===== config.mk =====
export PLATFORM = asap7
export DESIGN_NAME = memory_unloader_flat
export DESIGN_NICKNAME = d
export VERILOG_FILES = /design/src/rtl/memory_unloader_if.sv /design/src/rtl/memory_unloader.sv /design/src/flat_wrapper.sv
export SDC_FILE = /design/constraint.sdc
export NUM_CORES = 2
export LEC_CHECK = 0
export BUFFER_PORTS_ARGS = -buffer_cell BUFx2_ASAP7_75t_R
export CAP_MARGIN = 25
export CORE_AREA = 1.5 1.5 55.2 55.4
export CORNER = BC
export CTS_CLUSTER_DIAMETER = 50
export DETAILED_ROUTE_END_ITERATION = 12
export DIE_AREA = 0 0 56.7 56.9
export GPL_TIMING_DRIVEN = 0
export SYNTH_ARGS = -nofsm -noshare
export SYNTH_HDL_FRONTEND = slang
export SYNTH_SLANG_ARGS = --single-unit

===== constraint.sdc =====
# times in ps, capacitances in fF
create_clock -name clk -period 4930 [get_ports clk]
set_input_delay 739.5 -clock clk [delete_from_list [all_inputs] [get_ports clk]]
set_output_delay 739.5 -clock clk [all_outputs]
set_load 2 [all_outputs]

===== src/rtl/memory_unloader_if.sv =====
// Handshake/bus bundle between the memory unloader, its page memory and the state consumer.
// The checksum signal exists only when MEMORY_UNLOADER_CHECKSUM_EN is defined.
interface memory_unloader_if #(
  parameter int PAGES  = 64,
  parameter int LANE_W = 25,
  parameter int PAGE_W = 6
);
  logic                      start;
  logic                      stall;
  logic [LANE_W-1:0]         mem_data;
  logic [PAGE_W-1:0]         page;
  logic                      busy;
  logic [PAGES*LANE_W-1:0]   state_out;
  logic                      state_valid;
  logic                      state_ack;
`ifdef MEMORY_UNLOADER_CHECKSUM_EN
  logic [LANE_W-1:0]         checksum;
`endif

  // Controller / memory / consumer side
  modport master (
    output start, stall, mem_data, state_ack,
`ifdef MEMORY_UNLOADER_CHECKSUM_EN
    input  checksum,
`endif
    input  page, busy, state_out, state_valid
  );

  // Unloader side
  modport slave (
    input  start, stall, mem_data, state_ack,
`ifdef MEMORY_UNLOADER_CHECKSUM_EN
    output checksum,
`endif
    output page, busy, state_out, state_valid
  );
endinterface


===== src/rtl/memory_unloader.sv =====
// Walks the page memory and reassembles the flat Keccak state (page z, bit b -> state_out[PAGES*b+z]).
// Optional running XOR checksum of captured pages when MEMORY_UNLOADER_CHECKSUM_EN is defined.
module memory_unloader #(
  parameter int PAGES  = 64,
  parameter int LANE_W = 25,
  parameter int PAGE_W = 6
) (
  input  logic              clk,
  input  logic              rst,
  memory_unloader_if.slave  bus
);

  typedef enum logic [1:0] {
    IDLE = 2'd0,
    READ = 2'd1,
    DONE = 2'd2
  } state_t;

  localparam logic [PAGE_W-1:0] LAST_PAGE = PAGE_W'(PAGES - 1);

  state_t                    fsm_q, fsm_d;
  logic [PAGE_W-1:0]         page_q, page_d;
  logic                      valid_q, valid_d;
  logic [PAGES*LANE_W-1:0]   state_out_q, state_out_d;
`ifdef MEMORY_UNLOADER_CHECKSUM_EN
  logic [LANE_W-1:0]         checksum_q, checksum_d;
`endif

  always_comb begin
    fsm_d       = fsm_q;
    page_d      = page_q;
    valid_d     = valid_q;
    state_out_d = state_out_q;
`ifdef MEMORY_UNLOADER_CHECKSUM_EN
    checksum_d  = checksum_q;
`endif
    case (fsm_q)
      IDLE: begin
        if (bus.start) begin
          fsm_d  = READ;
          page_d = '0;
`ifdef MEMORY_UNLOADER_CHECKSUM_EN
          checksum_d = '0;
`endif
        end
      end
      READ: begin
        if (!bus.stall) begin
          // Memory read is combinational, so the current page's data lands on this edge.
          for (int b = 0; b < LANE_W; b++) begin
            state_out_d[b*PAGES + int'(page_q)] = bus.mem_data[b];
          end
`ifdef MEMORY_UNLOADER_CHECKSUM_EN
          checksum_d = checksum_q ^ bus.mem_data;
`endif
          if (page_q == LAST_PAGE) begin
            fsm_d   = DONE;
            valid_d = 1'b1;
            page_d  = '0;
          end else begin
            page_d  = page_q + PAGE_W'(1);
          end
        end
      end
      DONE: begin
        // A start is honoured only together with the ack, giving back-to-back unloads.
        if (bus.state_ack) begin
          valid_d = 1'b0;
          if (bus.start) begin
            fsm_d  = READ;
            page_d = '0;
`ifdef MEMORY_UNLOADER_CHECKSUM_EN
            checksum_d = '0;
`endif
          end else begin
            fsm_d  = IDLE;
          end
        end
      end
      default: begin
        fsm_d = IDLE;
      end
    endcase
  end

  always_ff @(posedge clk or posedge rst) begin
    if (rst) begin
      fsm_q       <= IDLE;
      page_q      <= '0;
      valid_q     <= 1'b0;
      state_out_q <= '0;
`ifdef MEMORY_UNLOADER_CHECKSUM_EN
      checksum_q  <= '0;
`endif
    end else begin
      fsm_q       <= fsm_d;
      page_q      <= page_d;
      valid_q     <= valid_d;
      state_out_q <= state_out_d;
`ifdef MEMORY_UNLOADER_CHECKSUM_EN
      checksum_q  <= checksum_d;
`endif
    end
  end

  assign bus.page        = page_q;
  assign bus.busy        = (fsm_q != IDLE);
  assign bus.state_valid = valid_q;
  assign bus.state_out   = state_out_q;
`ifdef MEMORY_UNLOADER_CHECKSUM_EN
  assign bus.checksum    = checksum_q;
`endif

endmodule


===== src/flat_wrapper.sv =====
// flat-port wrapper written by rule: the top's interface ports become plain ports
module memory_unloader_flat 
#(
  parameter int PAGES  = 64,
  parameter int LANE_W = 25,
  parameter int PAGE_W = 6
)
  (clk, rst, bus_start, bus_stall, bus_mem_data, bus_state_ack, bus_page, bus_busy, bus_state_out, bus_state_valid);
  memory_unloader_if #(.PAGES(PAGES), .LANE_W(LANE_W), .PAGE_W(PAGE_W)) bus_i ();
  input  logic clk;
  input  logic rst;
  input wire logic [$bits(bus_i.start)-1:0] bus_start;
  input wire logic [$bits(bus_i.stall)-1:0] bus_stall;
  input wire logic [$bits(bus_i.mem_data)-1:0] bus_mem_data;
  input wire logic [$bits(bus_i.state_ack)-1:0] bus_state_ack;
  output wire logic [$bits(bus_i.page)-1:0] bus_page;
  output wire logic [$bits(bus_i.busy)-1:0] bus_busy;
  output wire logic [$bits(bus_i.state_out)-1:0] bus_state_out;
  output wire logic [$bits(bus_i.state_valid)-1:0] bus_state_valid;
  assign bus_i.start = bus_start;
  assign bus_i.stall = bus_stall;
  assign bus_i.mem_data = bus_mem_data;
  assign bus_i.state_ack = bus_state_ack;
  assign bus_page = bus_i.page;
  assign bus_busy = bus_i.busy;
  assign bus_state_out = bus_i.state_out;
  assign bus_state_valid = bus_i.state_valid;
  memory_unloader #(.PAGES(PAGES), .LANE_W(LANE_W), .PAGE_W(PAGE_W)) u_core (.clk(clk), .rst(rst), .bus(bus_i));
endmodule

==> metrics.txt <==
syn avg cell area 0.1448 µm²; Antenna Violating Nets Remaining 0; Reg2Reg Launch Point u_core.bus.page[2]; Slew @ Worst Pin 156.1 ps; CTS tree built; CP Launch Type input pin; Comb pwr share 45.6%; DR iter-0 viols 2322; drt drc 0; root buffer cell BUFx16f; Slew Limit Fails 0; Bufs on Longest Clock Path 3; Internal 1352 µW; crit path max fanout 55; Clk pwr share 22.5%; hold_sp u_core.bus.state_valid; Die Ht 56.90 µm; fmax 878.3 MHz; Leakage 0.6642 µW; initial core utilization 36.15%; via count 90921; post-DP HPWL 39200 µm; crit path kind in -> async; Final Hold Viols 0; # resized after CTS 0; Max Clock Skew 11.30 ps; P_sw 776.6 µW; share of cells above drive strength 1 38.15%; DR WL/cell 4.439 µm; sequential area share after synthesis 58.50%; core footprint 0.002884 mm²; latest clock arrival within the worst-skew pair 90 ps; Worst setup EP type async pin; yosys warns 1; status finished, final reports clean; WL final 49770 µm; Site Rows 199; Critical R2R Capture u_core.bus.state_out[494]; relative slew slack 51.22%; num ports 1638; PnR worst setup slack 3791 ps; Hold Crit Class reg -> reg; Worst Hold Endpoint u_core.bus.state_valid; worst endpoint data arrival time 1238 ps; gpl congestion 0.6347; Seq pwr share 32.0%; synth unique cells 25; final setup fails 0; hold depth 1; vias in the first global route 72270; Sequential Area 609.9 µm²; multi-input logic area 313.6 µm²; Filler Cell Count 15057; first-pass GRT wire length 63680 µm; worst r2r path cells 7; Post-Syn Area 0.001043 mm²; Cell Pwr Density 1627 mW/mm²; htree depth 3; final setup TNS 0 ps; Place WS 3816 ps; Net Sw Frac 36.47%; final net count 10571; Num CTS Buffers 88; largest net degree at the start of global routing 61; clock sink count 1609; synthesized flop and latch total 1609; Pre-Repair DR Iteration Count 4; GRT Total Usage 17.64%; register clock-pin slew on the reported worst setup and hold paths 15 ps; setup bufs post-CTS 0; crit share post-route 23.09%; PortBufs 1612; Gate Count Post-Synth 7200; Max VDD drop 0.0007748 V; area delta synth->final 25.55%; Die W 56.70 µm; reg-to-reg slack, setup 4617 ps; antenna cells 0; Max-cap violations 0; RSZ-0062 raised after global routing false; DR vias/cell 8.111; Hold Buf Count CTS 0; die area 0.003226 mm²; CP Data Required Time 5030 ps; min Tclk post-route 1139 ps; remaining global-route overflow 0
-- stage by stage --
stage                     instances  power, µW  hold slack [ps]  area, µm²  util [%]
after detailed placement      11050       1651            39.00       1258     43.62
after global placement        11019       1712            38.55       1248     43.27
after CTS                     11210       2122            39.28       1309     45.39
after floorplan                8808       1356            37.08       1113         -
after global routing          11210       2175            39.97       1309     45.39
final                         11210       2129            39.31       1309     45.39
-- worst max-delay path: stages --
cell	delay (ps)
BUFx2	13
INVx3	38
BUFx16f	34
BUFx16f	24
BUFx16f	26
BUFx16f	31
BUFx16f	30
BUFx16f	35
BUFx16f	30
BUFx16f	24
BUFx16f	26
-- synth_stat cells --
cell / count / area (µm²)
INVx1: 1610 / 70.42
DFFASRHQNx1: 1609 / 609.9
OA21x2: 1546 / 157.8
AO21x1: 1383 / 121.0
BUFx2: 621 / 45.27
NAND2x1: 259 / 22.66
AND3x1: 64 / 5.599
BUFx3: 35 / 3.062
OR2x2: 28 / 2.449
OR4x1: 8 / 0.8165
AND5x1: 6 / 0.6998
NOR2x1: 6 / 0.5249
OR3x1: 6 / 0.5249
AND2x2: 4 / 0.3499
OAI21x1: 3 / 0.3499
BUFx4f: 2 / 0.2333
XNOR2x2: 2 / 0.3208
AND4x1: 1 / 0.1021
AO21x2: 1 / 0.1021
INVx2: 1 / 0.05832
INVx3: 1 / 0.07290
OA211x2: 1 / 0.1166
OR3x2: 1 / 0.1021
OR4x2: 1 / 0.1166
TIEHIx1: 1 / 0.04374
-- state kept, by name, indices dropped and copies added, names as in the netlist --
signal and count:
u_core.bus.state_valid 1, u_core.fsm_q 2, u_core.bus.page 6, u_core.bus.state_out 1600
-- how the worst max path moves through the flow --
| stage | depth (start not counted) | startpoint | end |
|---|---|---|---|
| 4_1_cts | 11 | rst | u_core.bus.state_out[279] |
| 5_1_grt | 11 | rst | u_core.bus.state_out[455] |
| 3_5_place_dp | 11 | rst | u_core.bus.state_out[71] |
| 2_1_floorplan | 1 | rst | u_core.bus.page[0] |
| 6_report | 11 | rst | u_core.bus.state_out[455] |
| 3_3_place_gp | 2 | rst | u_core.bus.state_out[9] |
-- layout by cell type (no fill, tap or decap), drive strengths merged --
master / instances
BUF: 2436
INV: 1629
DFFASRHQN: 1609
TIEHI: 1609
OA21: 1546
AO21: 1384
NAND2: 259
AND3: 64
OR2: 28
OR4: 9
CKINVDC: 8
OR3: 7
NOR2: 6
AND5: 6
AND2: 4
OAI21: 3
XNOR2: 2
AND4: 1
OA211: 1
-- cells by family (layout without fill, tap and decap cells) --
| group | count (synthesis) | after routing | synth area share [%] |
|---|---|---|---|
| AND/OR/NAND/NOR | 384 | 384 | 3.255 |
| flip-flops | 1609 | 1609 | 58.50 |
| AO/OA/AOI/OAI | 2934 | 2934 | 26.79 |
| buffers and inverters | 2270 | 4073 | 11.42 |
| other | 1 | 1609 | 0.004195 |
| XOR/XNOR | 2 | 2 | 0.03076 |
-- per-layer routing --
layer | track usage [%] | vias up | routed length (µm) | part of all wire [%]
M7 | 0.09401 | - | 31 | 0.062
M6 | 0.08873 | 3 | 44 | 0.088
M5 | 4.291 | 27 | 2232 | 4.5
M4 | 9.833 | 1368 | 8633 | 17
M3 | 35.65 | 10086 | 23540 | 47
M2 | 36.95 | 51923 | 15280 | 31
M1 | - | 27514 | - | -
-- power by group through the flow --
stage / registers, µW / logic (µW) / clock network, µW
after floorplan: 735 / 621 / 0
after CTS: 681 / 964 / 477
after global routing: 686 / 999 / 490
after detailed placement: 691 / 960 / 0
final: 680 / 971 / 478
after global placement: 760 / 952 / 0
-- cell type report --
class	count	area share, %
Sequential cell	1609	46.59
Timing Repair Buffer	1643	9.736
Inverter	1612	5.392
Clock inverter	25	0.3486
Buffer	658	3.710
Tap cell	599	1.334
Clock buffer	135	3.555
Multi-Input combinational cell	3320	23.96
Tie cell	1609	5.376
Power figures use the tool's default switching activity.
